$ cat src/rtl/rtc_bus_reader_if.sv
// Bus bundle for rtc_bus_reader: RTC multiplexed address/data strobes plus the
// display register bank address/AoD/data_vga path and scan control.
interface rtc_bus_reader_if;
    logic       scan_req;
    logic [7:0] ad_in;
    logic [7:0] ad_out;
    logic       ad_oe;
    logic       cs_n;
    logic       ale;
    logic       rd_n;
    logic [7:0] address;
    logic       AoD;
    logic [7:0] data_vga;
    logic       busy;
    logic       scan_done;

    modport master (
        input  scan_req, ad_in,
        output ad_out, ad_oe, cs_n, ale, rd_n, address, AoD, data_vga, busy, scan_done
    );

    modport slave (
        output scan_req, ad_in,
        input  ad_out, ad_oe, cs_n, ale, rd_n, address, AoD, data_vga, busy, scan_done
    );
endinterface

$ cat src/rtl/rtc_bus_reader.sv
// Scans 11 RTC registers over the multiplexed bus and republishes each value to the
// display register bank with a single AoD=0 capture cycle per register.
module rtc_bus_reader #(
    parameter int unsigned T_ADDR = 4,
    parameter int unsigned T_RD   = 6,
    parameter int unsigned T_GAP  = 4
) (
    input  logic             clk,
    input  logic             reset_n,
    rtc_bus_reader_if.master bus
);

    localparam int unsigned LAST_IDX = 10;
    localparam logic [7:0]  CNT_ADDR = 8'(T_ADDR - 1);
    localparam logic [7:0]  CNT_RD   = 8'(T_RD - 1);
    localparam logic [7:0]  CNT_GAP  = 8'(T_GAP - 1);

    typedef enum logic [2:0] {
        S_IDLE,
        S_ADDR,
        S_TURN,
        S_READ,
        S_CAPT,
        S_GAP,
        S_DONE
    } state_t;

    state_t     state_q, state_d;
    logic [7:0] cnt_q, cnt_d;
    logic [3:0] idx_q, idx_d;
    logic [7:0] ad_out_q, ad_out_d;
    logic       ad_oe_q, ad_oe_d;
    logic       cs_n_q, cs_n_d;
    logic       ale_q, ale_d;
    logic       rd_n_q, rd_n_d;
    logic [7:0] address_q, address_d;
    logic       aod_q, aod_d;
    logic [7:0] data_vga_q, data_vga_d;
    logic       busy_q, busy_d;
    logic       scan_done_q, scan_done_d;

    // idx 0..7 -> time/date 0x21..0x28, idx 8..10 -> timer 0x41..0x43
    function automatic logic [7:0] reg_addr(input logic [3:0] i);
        if (i < 4'd8) begin
            return 8'h21 + 8'(i);
        end
        return 8'h41 + 8'(i - 4'd8);
    endfunction

    always_ff @(posedge clk or negedge reset_n) begin
        if (!reset_n) begin
            state_q     <= S_IDLE;
            cnt_q       <= 8'h00;
            idx_q       <= 4'd0;
            ad_out_q    <= 8'h00;
            ad_oe_q     <= 1'b0;
            cs_n_q      <= 1'b1;
            ale_q       <= 1'b0;
            rd_n_q      <= 1'b1;
            address_q   <= 8'h00;
            aod_q       <= 1'b1;
            data_vga_q  <= 8'h00;
            busy_q      <= 1'b0;
            scan_done_q <= 1'b0;
        end else begin
            state_q     <= state_d;
            cnt_q       <= cnt_d;
            idx_q       <= idx_d;
            ad_out_q    <= ad_out_d;
            ad_oe_q     <= ad_oe_d;
            cs_n_q      <= cs_n_d;
            ale_q       <= ale_d;
            rd_n_q      <= rd_n_d;
            address_q   <= address_d;
            aod_q       <= aod_d;
            data_vga_q  <= data_vga_d;
            busy_q      <= busy_d;
            scan_done_q <= scan_done_d;
        end
    end

    // Outputs are decoded from the next state so the registered strobes line up with state_q.
    always_comb begin
        state_d    = state_q;
        cnt_d      = cnt_q;
        idx_d      = idx_q;
        data_vga_d = data_vga_q;

        unique case (state_q)
            S_IDLE: begin
                if (bus.scan_req) begin
                    idx_d   = 4'd0;
                    cnt_d   = CNT_ADDR;
                    state_d = S_ADDR;
                end
            end
            S_ADDR: begin
                if (cnt_q == 8'h00) begin
                    state_d = S_TURN;
                end else begin
                    cnt_d = cnt_q - 8'h01;
                end
            end
            S_TURN: begin
                cnt_d   = CNT_RD;
                state_d = S_READ;
            end
            S_READ: begin
                if (cnt_q == 8'h00) begin
                    data_vga_d = bus.ad_in;
                    state_d    = S_CAPT;
                end else begin
                    cnt_d = cnt_q - 8'h01;
                end
            end
            S_CAPT: begin
                cnt_d   = CNT_GAP;
                state_d = S_GAP;
            end
            S_GAP: begin
                if (cnt_q == 8'h00) begin
                    if (idx_q < 4'(LAST_IDX)) begin
                        idx_d   = idx_q + 4'd1;
                        cnt_d   = CNT_ADDR;
                        state_d = S_ADDR;
                    end else begin
                        state_d = S_DONE;
                    end
                end else begin
                    cnt_d = cnt_q - 8'h01;
                end
            end
            S_DONE: begin
                state_d = S_IDLE;
            end
            default: begin
                state_d = S_IDLE;
            end
        endcase

        ad_out_d    = 8'h00;
        ad_oe_d     = 1'b0;
        ale_d       = 1'b0;
        rd_n_d      = 1'b1;
        aod_d       = 1'b1;
        address_d   = address_q;
        cs_n_d      = 1'b1;
        busy_d      = (state_d != S_IDLE);
        scan_done_d = (state_d == S_DONE);

        unique case (state_d)
            S_ADDR: begin
                cs_n_d    = 1'b0;
                ale_d     = 1'b1;
                ad_oe_d   = 1'b1;
                ad_out_d  = reg_addr(idx_d);
                address_d = reg_addr(idx_d);
            end
            S_TURN: cs_n_d = 1'b0;
            S_READ: begin
                cs_n_d = 1'b0;
                rd_n_d = 1'b0;
            end
            S_CAPT: begin
                cs_n_d = 1'b0;
                aod_d  = 1'b0;
            end
            default: begin
                cs_n_d = 1'b1;
            end
        endcase
    end

    assign bus.ad_out    = ad_out_q;
    assign bus.ad_oe     = ad_oe_q;
    assign bus.cs_n      = cs_n_q;
    assign bus.ale       = ale_q;
    assign bus.rd_n      = rd_n_q;
    assign bus.address   = address_q;
    assign bus.AoD       = aod_q;
    assign bus.data_vga  = data_vga_q;
    assign bus.busy      = busy_q;
    assign bus.scan_done = scan_done_q;

endmodule

$ cat src/flat_wrapper.sv
// flat-port wrapper written by rule: the top's interface ports become plain ports
module rtc_bus_reader_flat 
#(
    parameter int unsigned T_ADDR = 4,
    parameter int unsigned T_RD   = 6,
    parameter int unsigned T_GAP  = 4
)
  (clk, reset_n, bus_scan_req, bus_ad_in, bus_ad_out, bus_ad_oe, bus_cs_n, bus_ale, bus_rd_n, bus_address, bus_AoD, bus_data_vga, bus_busy, bus_scan_done);
  rtc_bus_reader_if bus_i ();
  input  logic clk;
  input  logic reset_n;
  input wire logic [$bits(bus_i.scan_req)-1:0] bus_scan_req;
  input wire logic [$bits(bus_i.ad_in)-1:0] bus_ad_in;
  output wire logic [$bits(bus_i.ad_out)-1:0] bus_ad_out;
  output wire logic [$bits(bus_i.ad_oe)-1:0] bus_ad_oe;
  output wire logic [$bits(bus_i.cs_n)-1:0] bus_cs_n;
  output wire logic [$bits(bus_i.ale)-1:0] bus_ale;
  output wire logic [$bits(bus_i.rd_n)-1:0] bus_rd_n;
  output wire logic [$bits(bus_i.address)-1:0] bus_address;
  output wire logic [$bits(bus_i.AoD)-1:0] bus_AoD;
  output wire logic [$bits(bus_i.data_vga)-1:0] bus_data_vga;
  output wire logic [$bits(bus_i.busy)-1:0] bus_busy;
  output wire logic [$bits(bus_i.scan_done)-1:0] bus_scan_done;
  assign bus_i.scan_req = bus_scan_req;
  assign bus_i.ad_in = bus_ad_in;
  assign bus_ad_out = bus_i.ad_out;
  assign bus_ad_oe = bus_i.ad_oe;
  assign bus_cs_n = bus_i.cs_n;
  assign bus_ale = bus_i.ale;
  assign bus_rd_n = bus_i.rd_n;
  assign bus_address = bus_i.address;
  assign bus_AoD = bus_i.AoD;
  assign bus_data_vga = bus_i.data_vga;
  assign bus_busy = bus_i.busy;
  assign bus_scan_done = bus_i.scan_done;
  rtc_bus_reader #(.T_ADDR(T_ADDR), .T_RD(T_RD), .T_GAP(T_GAP)) u_core (.clk(clk), .reset_n(reset_n), .bus(bus_i));
endmodule
$ cat config.mk
export PLATFORM = asap7
export DESIGN_NAME = rtc_bus_reader_flat
export DESIGN_NICKNAME = d
export VERILOG_FILES = /design/src/rtl/rtc_bus_reader_if.sv /design/src/rtl/rtc_bus_reader.sv /design/src/flat_wrapper.sv
export SDC_FILE = /design/constraint.sdc
export NUM_CORES = 1
export LEC_CHECK = 0
export ABC_AREA = 0
export BUFFER_PORTS_ARGS = -buffer_cell BUFx4_ASAP7_75t_R
export CORE_MARGIN = 1
export CORE_UTILIZATION = 38
export CORNER = BC
export DETAILED_ROUTE_END_ITERATION = 16
export PLACE_DENSITY = 0.65
export SLEW_MARGIN = 30
export SYNTH_ARGS = -nofsm -noshare
export SYNTH_HDL_FRONTEND = slang
export SYNTH_SLANG_ARGS = --single-unit
$ cat constraint.sdc
# times in ps, capacitances in fF
create_clock -name clk -period 280 [get_ports clk]
set_clock_uncertainty 10 [all_clocks]
set_input_delay 28 -clock clk [delete_from_list [all_inputs] [get_ports clk]]
set_output_delay 28 -clock clk [all_outputs]
set_load 1 [all_outputs]
$ cat asap7_excerpts/config.mk
# Excerpt of asap7/config.mk
# The design's config.mk overrides what is set with ?=.
export DONT_USE_CELLS          = *x1p*_ASAP7* *xp*_ASAP7*
export DONT_USE_CELLS          += SDF* ICG*
export PLACE_DENSITY ?= 0.60
export MIN_ROUTING_LAYER       ?= M2
export MIN_CLK_ROUTING_LAYER   ?= M4
export MAX_ROUTING_LAYER       ?= M7
$ cat asap7_excerpts/tech.lef
# Excerpt of asap7/lef/asap7_tech_1x_201209.lef
LAYER M1
  TYPE ROUTING ;
  DIRECTION VERTICAL ;
  PITCH 0.036 ;
  WIDTH 0.018 ;
END M1
LAYER M2
  TYPE ROUTING ;
  DIRECTION HORIZONTAL ;
  WIDTH 0.018 ;
  PITCH 0.045 0.036 ;
END M2
LAYER M3
  TYPE ROUTING ;
  DIRECTION VERTICAL ;
  PITCH 0.036 ;
  WIDTH 0.018 ;
END M3
LAYER M4
  TYPE ROUTING ;
  DIRECTION HORIZONTAL ;
  PITCH 0.048 ;
  WIDTH 0.024 ;
END M4
LAYER M5
  TYPE ROUTING ;
  DIRECTION VERTICAL ;
  PITCH 0.048 ;
  WIDTH 0.024 ;
END M5
LAYER M6
  TYPE ROUTING ;
  DIRECTION HORIZONTAL ;
  PITCH 0.064 ;
  WIDTH 0.032 ;
END M6
LAYER M7
  TYPE ROUTING ;
  DIRECTION VERTICAL ;
  PITCH 0.064 ;
  WIDTH 0.032 ;
  TYPE ROUTING ;
  DIRECTION VERTICAL ;
END M7
# Excerpt of asap7/lef/asap7sc7p5t_28_R_1x_220121a.lef
SITE asap7sc7p5t
  CLASS CORE ;
  SIZE 0.054 BY 0.270 ;
END asap7sc7p5t
$ cat asap7_excerpts/setRC.tcl
# Excerpt of asap7/setRC.tcl
# Resistance in kohm and capacitance in fF, per um of wire. Final timing uses extracted values instead.
set_layer_rc -layer M2 -resistance 4.62311E-02 -capacitance 1.84542E-01
set_layer_rc -layer M3 -resistance 3.63251E-02 -capacitance 1.53955E-01
set_layer_rc -layer M4 -resistance 2.03083E-02 -capacitance 1.89434E-01
set_layer_rc -layer M5 -resistance 1.93005E-02 -capacitance 1.71593E-01
set_layer_rc -layer M6 -resistance 1.18619E-02 -capacitance 1.76146E-01
set_layer_rc -layer M7 -resistance 1.25311E-02 -capacitance 1.47030E-01
set_wire_rc -signal -resistance 3.23151E-02 -capacitance 1.73323E-01
set_wire_rc -clock -resistance 5.13971E-02 -capacitance 1.44549E-01
$ cat asap7_excerpts/cells.lib
/* Excerpt of the cell library that the flow read, with its values unchanged. It holds, for a
   selection of cell families, the type with the most instances after synthesis. It also covers part
   of the worst setup path after layout. Some of that path's arcs have their delay table, with only
   the index points near the path's slews and loads. Of an arc's conditions, only those that set its
   delay on the path are kept. Units and nominal conditions, the same in each file, are given once.
   Everything else is left out. */
/* asap7/lib/NLDM/asap7sc7p5t_AO_RVT_FF_nldm_211120.lib.gz */
library (asap7sc7p5t_AO_RVT_FF_nldm_211120) {
  delay_model : table_lookup;
  capacitive_load_unit (1,ff);
  leakage_power_unit : "1pW";
  time_unit : "1ps";
  voltage_unit : "1V";
  nom_temperature : 0;
  nom_voltage : 0.77;
  operating_conditions (PVT_0P77V_0C) {
    process : 1;
    temperature : 0;
    voltage : 0.77;
  }
  lu_table_template (delay_template_7x7_x1) {
    variable_1 : input_net_transition;
    variable_2 : total_output_net_capacitance;
  }
  cell (AO21x1_ASAP7_75t_R) {
    area : 0.08748;
    leakage_power () {
      value : 82.0151;
    }
    pin (Y) {
      direction : output;
      function : "(A1 * A2) + (B)";
    }
    pin (A1) {
      direction : input;
      capacitance : 0.620008;
      rise_capacitance : 0.620008;
      fall_capacitance : 0.611597;
    }
    pin (A2) {
      direction : input;
      capacitance : 0.634173;
      rise_capacitance : 0.634173;
      fall_capacitance : 0.634001;
    }
    pin (B) {
      direction : input;
      capacitance : 0.634463;
      rise_capacitance : 0.626818;
      fall_capacitance : 0.634463;
    }
  }
  cell (AO221x1_ASAP7_75t_R) {
    area : 0.1458;
    pin (Y) {
      direction : output;
      function : "(A1 * A2) + (B1 * B2) + (C)";
      timing () {
        related_pin : "B1";
        timing_sense : positive_unate;
        timing_type : combinational;
        when : "(A1 * !A2 * B2 * !C)";
        cell_rise (delay_template_7x7_x1) {
          index_1 ("10, 20, 40");
          index_2 ("5.76, 11.52");
          values ( \
            "33.3167, 48.5885", \
            "36.1227, 51.4039", \
            "40.4466, 55.7583" \
          );
        }
      }
    }
    pin (A1) {
      direction : input;
      capacitance : 0.524398;
      rise_capacitance : 0.51688;
      fall_capacitance : 0.524398;
    }
    pin (A2) {
      direction : input;
      capacitance : 0.490212;
      rise_capacitance : 0.487368;
      fall_capacitance : 0.490212;
    }
    pin (B1) {
      direction : input;
      capacitance : 0.570435;
      rise_capacitance : 0.570421;
      fall_capacitance : 0.570435;
    }
    pin (B2) {
      direction : input;
      capacitance : 0.537586;
      rise_capacitance : 0.537586;
      fall_capacitance : 0.532511;
    }
    pin (C) {
      direction : input;
      capacitance : 0.534412;
      rise_capacitance : 0.526688;
      fall_capacitance : 0.534412;
    }
  }
}
/* asap7/lib/NLDM/asap7sc7p5t_INVBUF_RVT_FF_nldm_220122.lib.gz */
library (asap7sc7p5t_INVBUF_RVT_FF_nldm_211120) {
  cell (INVx1_ASAP7_75t_R) {
    area : 0.04374;
    leakage_power () {
      value : 32.6162;
    }
    pin (Y) {
      direction : output;
      function : "!A";
    }
    pin (A) {
      direction : input;
      capacitance : 0.683716;
      rise_capacitance : 0.683678;
      fall_capacitance : 0.683716;
    }
  }
}
/* asap7/lib/NLDM/asap7sc7p5t_SIMPLE_RVT_FF_nldm_211120.lib.gz */
library (asap7sc7p5t_SIMPLE_RVT_FF_nldm_250407) {
  lu_table_template (delay_template_7x7) {
    variable_1 : input_net_transition;
    variable_2 : total_output_net_capacitance;
  }
  cell (AND3x4_ASAP7_75t_R) {
    area : 0.20412;
    pin (Y) {
      direction : output;
      function : "(A * B * C)";
      timing () {
        related_pin : "C";
        timing_sense : positive_unate;
        timing_type : combinational;
        cell_rise (delay_template_7x7) {
          index_1 ("10, 20, 40");
          index_2 ("11.52, 23.04, 46.08");
          values ( \
            "29.5085, 37.9945, 53.7743", \
            "30.9204, 39.426, 55.1939", \
            "33.0699, 41.6414, 57.4585" \
          );
        }
      }
    }
    pin (A) {
      direction : input;
      capacitance : 1.08526;
      rise_capacitance : 1.08323;
      fall_capacitance : 1.08526;
    }
    pin (B) {
      direction : input;
      capacitance : 1.04071;
      rise_capacitance : 1.04071;
      fall_capacitance : 1.00843;
    }
    pin (C) {
      direction : input;
      capacitance : 1.07619;
      rise_capacitance : 1.07619;
      fall_capacitance : 1.0428;
    }
  }
  cell (NOR2x2_ASAP7_75t_R) {
    area : 0.1458;
    pin (Y) {
      direction : output;
      function : "(!A * !B)";
      timing () {
        related_pin : "B";
        timing_sense : negative_unate;
        timing_type : combinational;
        cell_fall (delay_template_7x7) {
          index_1 ("20, 40, 80");
          index_2 ("2.88, 5.76, 11.52, 23.04");
          values ( \
            "11.553, 15.7468, 22.679, 36.2024", \
            "14.6501, 20.1329, 28.7236, 42.6161", \
            "18.793, 26.023, 37.358, 54.6758" \
          );
        }
      }
    }
    pin (A) {
      direction : input;
      capacitance : 2.10831;
      rise_capacitance : 2.03878;
      fall_capacitance : 2.10831;
    }
    pin (B) {
      direction : input;
      capacitance : 2.22658;
      rise_capacitance : 2.22658;
      fall_capacitance : 2.22236;
    }
  }
}
/* asap7/lib/NLDM/asap7sc7p5t_SEQ_RVT_FF_nldm_220123.lib */
library (asap7sc7p5t_SEQ_RVT_FF_nldm_220123) {
  lu_table_template (delay_template_7x7) {
    variable_1 : input_net_transition;
    variable_2 : total_output_net_capacitance;
  }
  cell (DFFASRHQNx1_ASAP7_75t_R) {
    area : 0.37908;
    leakage_power () {
      value : 190.671;
    }
    pin (QN) {
      direction : output;
      function : "IQN";
      timing () {
        related_pin : "CLK";
        timing_sense : non_unate;
        timing_type : rising_edge;
        cell_rise (delay_template_7x7) {
          index_1 ("20, 40, 80");
          index_2 ("2.88, 5.76, 11.52");
          values ( \
            "50.5411, 60.2201, 76.7139", \
            "54.4694, 64.1477, 80.6348", \
            "59.6159, 69.2883, 85.7843" \
          );
        }
      }
    }
    pin (CLK) {
      direction : input;
      capacitance : 0.503152;
      rise_capacitance : 0.503152;
      fall_capacitance : 0.502958;
    }
    pin (D) {
      direction : input;
      capacitance : 0.623429;
      rise_capacitance : 0.623429;
      fall_capacitance : 0.620511;
    }
    pin (RESETN) {
      direction : input;
      capacitance : 0.802909;
      rise_capacitance : 0.802909;
      fall_capacitance : 0.800303;
    }
    pin (SETN) {
      direction : input;
      capacitance : 1.16446;
      rise_capacitance : 1.16211;
      fall_capacitance : 1.16446;
    }
    ff (IQN,IQNN) {
      clear : "!SETN";
      clocked_on : "CLK";
      next_state : "!D";
      preset : "!RESETN";
    }
  }
}
## Word level (Yosys, flattened, before mapping)

Index checks and enable logic that the tools add are counted.

| word-level totals | value |
|---|---|
| output and inout bits | 31 |
| bits of input ports | 11 |
| flip-flop bits (word level) | 45 |
| word-level logic and storage cells | 64 |

| operators by class | value |
|---|---|
| muxes and demuxes | 24 |
| add/sub/neg operators | 5 |
| reduce and logical (&&, ||, !) cells | 8 |
| magnitude comparators | 2 |
| equal/unequal tests | 13 |

Operators by type and width:

| kind | number |
|---|---|
| 8-bit 2-to-1 mux | 7 |
| 8-bit case mux with 5 select lines | 1 |
| 3-bit case mux with 6 select lines | 1 |
| 3-bit 2-to-1 mux | 5 |
| 3-bit by 2-bit equality test with 1-bit output (second input constant) | 4 |
| 3-bit equality test (second input constant) | 4 |
| 4-bit 2-to-1 mux | 3 |
| 7-bit by 8-bit adder with 8-bit output (first input constant) | 1 |
| 8-bit logical NOT | 1 |
| 4-bit < comparator (second input constant) | 2 |
| 4-bit case mux with 2 select lines | 1 |
| 8-bit by 1-bit subtractor with 8-bit output (second input constant) | 1 |
| 6-bit by 4-bit adder with 7-bit output (first input constant) | 1 |
| 3-bit by 1-bit equality test with 1-bit output (second input constant) | 2 |
| 1-bit 2-to-1 mux | 6 |
| 5-bit nonzero test | 1 |
| 4-bit by 4-bit subtractor with 5-bit output (second input constant) | 1 |
| 4-bit by 1-bit adder with 4-bit output (second input constant) | 1 |
| 2-bit != test (second input constant) | 2 |
| 4-bit AND reduction | 1 |
| 4-bit OR reduction | 1 |
| 3-bit logical NOT | 1 |
| 3-bit != test (second input constant) | 1 |
| 3-bit nonzero test | 1 |
| other kinds (2) | 2 |

## Logic depth before layout (Yosys ltp)

| depth | value |
|---|---|
| depth in word-level cells | 9 |
| gate-level depth with buffers | 7 |
| mapped depth without buffers | 6 |

## Worst setup path after synthesis

OpenSTA, ideal clock, no wires.

| timing | value |
|---|---|
| kind | reg-to-reg |
| start | register u_core.cnt_q[1] |
| end | register u_core.ad_out_q[2], in the netlist u_core.bus.ad_out[2] |
| slack | 58.3 ps |
| path buffers | 1 |
| library setup time | 14.8 ps |
| cell stages (with the launch flop) | 7 |
| data required time | 255.2 ps |
| arrival time | 196.9 ps |
| clock period less this slack | 221.7 ps |
| cells stage by stage | DFFASRHQNx1 AND4x2 AND2x4 BUFx12f AND4x2 OR5x2 AND3x2 |

| on the way | value |
|---|---|
| word-level cells in the longest chain between the ends | 8 |
| elaborated cells between the ends (all ways) | 17 |
| classes of those cells | 3 x add/sub; 1 x order compare; 1 x eq/ne; 11 x mux; 1 x reduce/logical |

Ends and longest elaborated chain:

| what | RTL line | source |
|---|---|---|
| start, declared | rtc_bus_reader.sv:29 | `logic [7:0] cnt_q, cnt_d;` |
| start signal, assigned | rtc_bus_reader.sv:67 | `cnt_q <= cnt_d;` |
| 8-bit logical NOT (*) | rtc_bus_reader.sv:98, rtc_bus_reader.sv:109, rtc_bus_reader.sv:121 |  |
| parallel branches: the longest is 6 deep, another holds 7-bit by 8-bit adder with 8-bit output | -- |  |
| 8-bit 2-to-1 mux (*) | rtc_bus_reader.sv:151 | `unique case (state_d)` |
| named net u_core.ad_out_d[2] | rtc_bus_reader.sv:31 | `logic [7:0] ad_out_q, ad_out_d;` |
| end signal, assigned | rtc_bus_reader.sv:69 | `ad_out_q <= ad_out_d;` |
| end, declared | rtc_bus_reader.sv:31 |  |

Mark *: on every way through the listed nets, which the timed path passes. The select of a mux whose other input is x is not followed.
A chain may end at the register's enable or synchronous reset.

## Final worst setup path

| timing | value |
|---|---|
| start | register u_core.cnt_q[1] |
| end | register u_core.cnt_q[6] |

| on the way | value |
|---|---|
| word-level cells in the longest chain between the ends | 3 |
| elaborated cells between the ends (all ways) | 8 |
| classes of those cells | 1 x add/sub; 2 x eq/ne; 3 x mux; 2 x reduce/logical |

Ends and longest elaborated chain:

| what | RTL line |
|---|---|
| 8-bit by 1-bit subtractor with 8-bit output / 8-bit logical NOT (equally long branches) | -- |
| 8-bit 2-to-1 mux, or another cell as far along | rtc_bus_reader.sv:98, rtc_bus_reader.sv:109 |
| 8-bit case mux with 5 select lines / 4-bit AND reduction (equally long branches) | -- |

Parallel ways exist; a longest one is shown, timed or not. The select of a mux whose other input is x is not followed.

## Cells and area after synthesis, for the excerpt's cell types

Instances and area:

| cell type | number | area of all instances (sq um) |
|---|---|---|
| DFFASRHQNx1 | 41 | 15.542 |
| INVx1 | 41 | 1.793 |
| AO21x1 | 20 | 1.750 |
| AND3x4 | 1 | 0.204 |
| AO221x1 | 1 | 0.146 |
| NOR2x2 | 1 | 0.146 |
| other types (35) | 125 | 13.005 |
| all cells | 230 | 32.586 |

## Cell delays on the worst setup path of the routed design

Loads are pin plus wire capacitance. Wire resistance can move a delay away from a plain table lookup.

| launch | value |
|---|---|
| kind | reg-to-reg |
| clock arrival at the launching flip-flop | 39.2 ps |

Arcs:

| cell type | arc | edge in and out | input wire delay (ps) | input transition (ps) | fanout | output load (fF) | cell delay (ps) | output arrival (ps) |
|---|---|---|---|---|---|---|---|---|
| DFFASRHQNx1 | CLK->QN | rise->rise | 0.0 | 27.2 | 6 | 5.71 | 61.2 | 100.4 |
| AND4x2 | A->Y | rise->rise | 0.6 | 44.4 | 4 | 4.19 | 38.8 | 139.8 |
| AND3x4 | C->Y | rise->rise | 0.5 | 21.6 | 14 | 11.74 | 29.9 | 170.3 |
| AO221x1 | B1->Y | rise->rise | 3.2 | 27.2 | 8 | 7.99 | 43.0 | 216.4 |
| NOR2x2 | B->Y | rise->fall | 1.2 | 53.9 | 9 | 7.18 | 24.0 | 241.6 |
| AO32x1 | A2->Y | fall->fall | 1.4 | 33.6 | 1 | 0.70 | 26.3 | 269.3 |

| at the end point | value |
|---|---|
| arrival time | 269.4 ps |
| data required time | 306.7 ps |
| slack | 37.3 ps |

==> flow_summary_export.csv <==
group,metric,value,unit
sta,max_slew_headroom,75.4,%
flow_run,maxCapViolations,0,
sta,final_number_of_setup_violating_endpoints,0,
sta,grt_setup_unrepaired,"false",
cts,cts.repair_timing.setup_buffer_count,0,
drt,per_cell_routed_wire_length,1.48,um
sta,finalWorstPathRequiredPeriod,243,ps
yosys,postSynthRegisterBits,41,
placed_design,io_buffer_count,37,
drt,drt.antenna.violating_nets,0,
yosys,synthesis.area_per_instance,0.142,um2
critical_path,endpoint_kind,"register",
critical_path,timing.setup.critical_path_class,"reg -> reg",
power,combinationalPowerShare,6.7,%
cts,cts-buffers-inserted,5,
yosys,ys_dominant_reg_cell,"DFFASRHQNx1_ASAP7_75t_R",
sta,final.period_utilization,86.7,%
sta,slew_violations,0,
cts,clockRootBuffer,"BUFx2_ASAP7_75t_R",
yosys,synthTopCellsByArea,"DFFASRHQNx1_ASAP7_75t_R, INVx1_ASAP7_75t_R, AO21x1_ASAP7_75t_R",
floorplan,die_w,11.3,um
cts,cts.reportedPaths.clkPinSlew,27,ps
finish,area_occupied_by_multi_input_gates,13.4,um2
yosys,yosys.area.top_type_share,47.7,%
cts,clock_latency_reported_for_the_late_side_of_the_worst_skew_pair,40,ps
floorplan,floorplan.io_pins,42,
sta,achievable-frequency,4120,MHz
power,max-vdd-ir-drop,0.00182,V
cts,clock_tree.htree_level_count,2,
power,clock_power_share,42.3,%
yosys,syn-instance-count,230,
power,power_density,6990,nW/um2
yosys,synth.yosys.warnings,1,
power,switching_share,29.9,%
finish,layout.nets,324,
critical_path,category_of_the_worst_setup_path_launch_point,"register",
critical_path,worstPathMaxFanout,14,
drt,vias,2284,
cts,tritoncts_num_sinks,41,
cts,cts_tree,"done",
finish,drive_above_1_share,30.6,%
drt,drt-pass1-iter-count,2,
drt,remaining_drc_errors,0,
yosys,synth.lib_cells_used.distinct,41,
worst_hold_path,hold_path_class,"in -> reg",
grt,grt_pass1_wl,971,um
yosys,yosys-top-cells-count,"DFFASRHQNx1_ASAP7_75t_R, INVx1_ASAP7_75t_R, AO21x1_ASAP7_75t_R",
drt,first_iter_violations,59,
finish,area_occupied_by_registers,15.5,um2
power,power_frac_seq,51.0,%
finish,layout.filler_cells,465,
yosys,async_reset_ff_share,100,%
power,leakage_power_summed_over_all_cells,0.0233,uW
critical_path,worstRegToRegCells,5,
floorplan,initial_core_util,38.4,%
cts,cts_buffer_depth,2,
placed_design,place.detailed.hpwl,424,um
critical_path,worst-endpoint-required,307,ps
outcome,run_status,"finished clean",
sta,fin_tns_setup,0,ps
power,total_switching_power,84.1,uW
sta,timing.final.hold_violations,0,
floorplan,num_rows,34,
floorplan,fp.dieH,11.3,um
grt,first_global_vias,2175,
yosys,synth.yosys.seq_area_share,47.7,%
critical_path,cp.arrival,269,ps
finish,area_growth_syn_to_layout,23.4,%
yosys,synth_top_cell_by_area,"DFFASRHQNx1_ASAP7_75t_R",
yosys,netlist_area,32.6,um2
sta,worstMarginPinSlew,78.7,ps
grt,grt_start_max_net_pins,40,
finish,n_antenna_cell,0,
worst_hold_path,whs_path_depth,3,
power,cellInternalPower,197,uW
drt,finalWirelength,567,um
drt,vias_per_cell,5.98,
grt,globalRouteOverflowTotal,0,
floorplan,die_area,127,um2
placed_design,finalWeightedCongestion,0.536,
grt,grt.total_usage,5.86,%
sta,fin_hold_ws,2.15,ps
floorplan,core_area,84.8,um2
-- flip-flops by register name, summed over array words and instances (netlist names) --
register              count
u_core.bus.data_vga       8
u_core.cnt_q              8
u_core.bus.ad_out         6
u_core.bus.address        6
u_core.idx_q              4
u_core.state_q            3
u_core.bus.AoD            1
u_core.bus.ad_oe          1
u_core.bus.busy           1
u_core.bus.cs_n           1
u_core.bus.rd_n           1
u_core.bus.scan_done      1
-- stage by stage --
stage	utilization (%)	power (uW)	cell area [um2]	std cells	setup WS, ps
2_1_floorplan	-	155	34.5	273	58.3
3_3_place_gp	45.7	164	38.7	363	50.3
3_5_place_dp	45.7	164	38.7	363	46.3
4_1_cts	46.9	281	39.8	376	41.6
5_1_grt	47.4	290	40.2	382	32.2
6_report	47.4	281	40.2	382	37.3
-- layer usage --
metal / routed length [um] / up-vias / GRT usage, %
M1: - / 887 / -
M2: 212 / 1254 / 12.8
M3: 281 / 115 / 11.7
M4: 51 / 28 / 2.20
M5: 21 / 0 / 1.98
M6: 0 / 0 / 0
M7: 0 / - / 0
-- final cells by class --
type                            count  share of cell area [%]
Multi-Input combinational cell    127                    33.2
Timing Repair Buffer               50                    11.8
Tie cell                           45                    4.89
Tap cell                           68                    4.93
Inverter                           43                    4.75
Clock inverter                      1                   0.181
Sequential cell                    41                    38.7
Clock buffer                        7                    1.52
-- cells by family (layout without fill, tap and decap cells) --
| kind of cell | count (synthesis) | after routing | synth area share (%) |
|---|---|---|---|
| AO/OA/AOI/OAI | 56 | 56 | 19.0 |
| AND/OR/NAND/NOR | 70 | 70 | 21.5 |
| other | 2 | 45 | 0.268 |
| XOR/XNOR | 1 | 1 | 0.492 |
| buffers and inverters | 60 | 101 | 11.0 |
| flip-flops | 41 | 41 | 47.7 |
-- power by group through the flow --
stage               sequential [uW]  combinational, uW  clock (uW)
floorplan                       148               6.88           0
global route                    143               20.4         126
detailed placement              148               15.5           0
finish                          143               19.0         119
global placement                148               15.5           0
CTS                             143               17.0         121
-- placed cells by master (no fill, tap or decap), types with 2 or more instances in the layout --
| master | netlist | final |
|---|---|---|
| AO32x1_ASAP7_75t_R | 9 | 9 |
| TIELOx1_ASAP7_75t_R | 1 | 4 |
| OR2x2_ASAP7_75t_R | 2 | 2 |
| NOR2x1_ASAP7_75t_R | 7 | 7 |
| INVx1_ASAP7_75t_R | 41 | 41 |
| BUFx4_ASAP7_75t_R | 0 | 37 |
| AOI211x1_ASAP7_75t_R | 2 | 2 |
| OA21x2_ASAP7_75t_R | 11 | 11 |
| AOI21x1_ASAP7_75t_R | 8 | 8 |
| BUFx2_ASAP7_75t_R | 9 | 17 |
| AND2x2_ASAP7_75t_R | 9 | 9 |
| AND5x1_ASAP7_75t_R | 2 | 2 |
| AO21x1_ASAP7_75t_R | 20 | 20 |
| AND4x2_ASAP7_75t_R | 4 | 4 |
| INVx2_ASAP7_75t_R | 2 | 2 |
| AND4x1_ASAP7_75t_R | 2 | 2 |
| NAND2x1_ASAP7_75t_R | 7 | 7 |
| BUFx3_ASAP7_75t_R | 4 | 2 |
| AND3x1_ASAP7_75t_R | 16 | 16 |
| DFFASRHQNx1_ASAP7_75t_R | 41 | 41 |
| OR3x1_ASAP7_75t_R | 10 | 10 |
| OR4x1_ASAP7_75t_R | 2 | 2 |
| TIEHIx1_ASAP7_75t_R | 1 | 41 |
-- critical path: stages, from the launching register on --
cell and delay [ps]:
DFFASRHQNx1_ASAP7_75t_R 61, AND4x2_ASAP7_75t_R 39, AND3x4_ASAP7_75t_R 30, AO221x1_ASAP7_75t_R 43
NOR2x2_ASAP7_75t_R 24, AO32x1_ASAP7_75t_R 26
-- path summary, 6_finish.rpt --
| path | end | from | slack, ps |
|---|---|---|---|
| max | u_core.cnt_q[6] | u_core.cnt_q[1] | 37 |
| min | u_core.bus.data_vga[5] | bus_ad_in[5] | 2 |
| max reg2reg | u_core.cnt_q[6] | u_core.cnt_q[1] | 37 |
| min reg2reg | u_core.cnt_q[7] | u_core.cnt_q[7] | 27 |
| max in group asynchronous | u_core.bus.ad_out[3] | reset_n | 207 |
| min in group asynchronous | u_core.bus.ad_out[5] | reset_n | 11 |
-- timing repair --
item                      CTS  global route
hold buffers                5             6
hold endpoints to repair   40             6
gates resized for setup     0             0
Note: power is estimated with default switching activity, not from simulation.
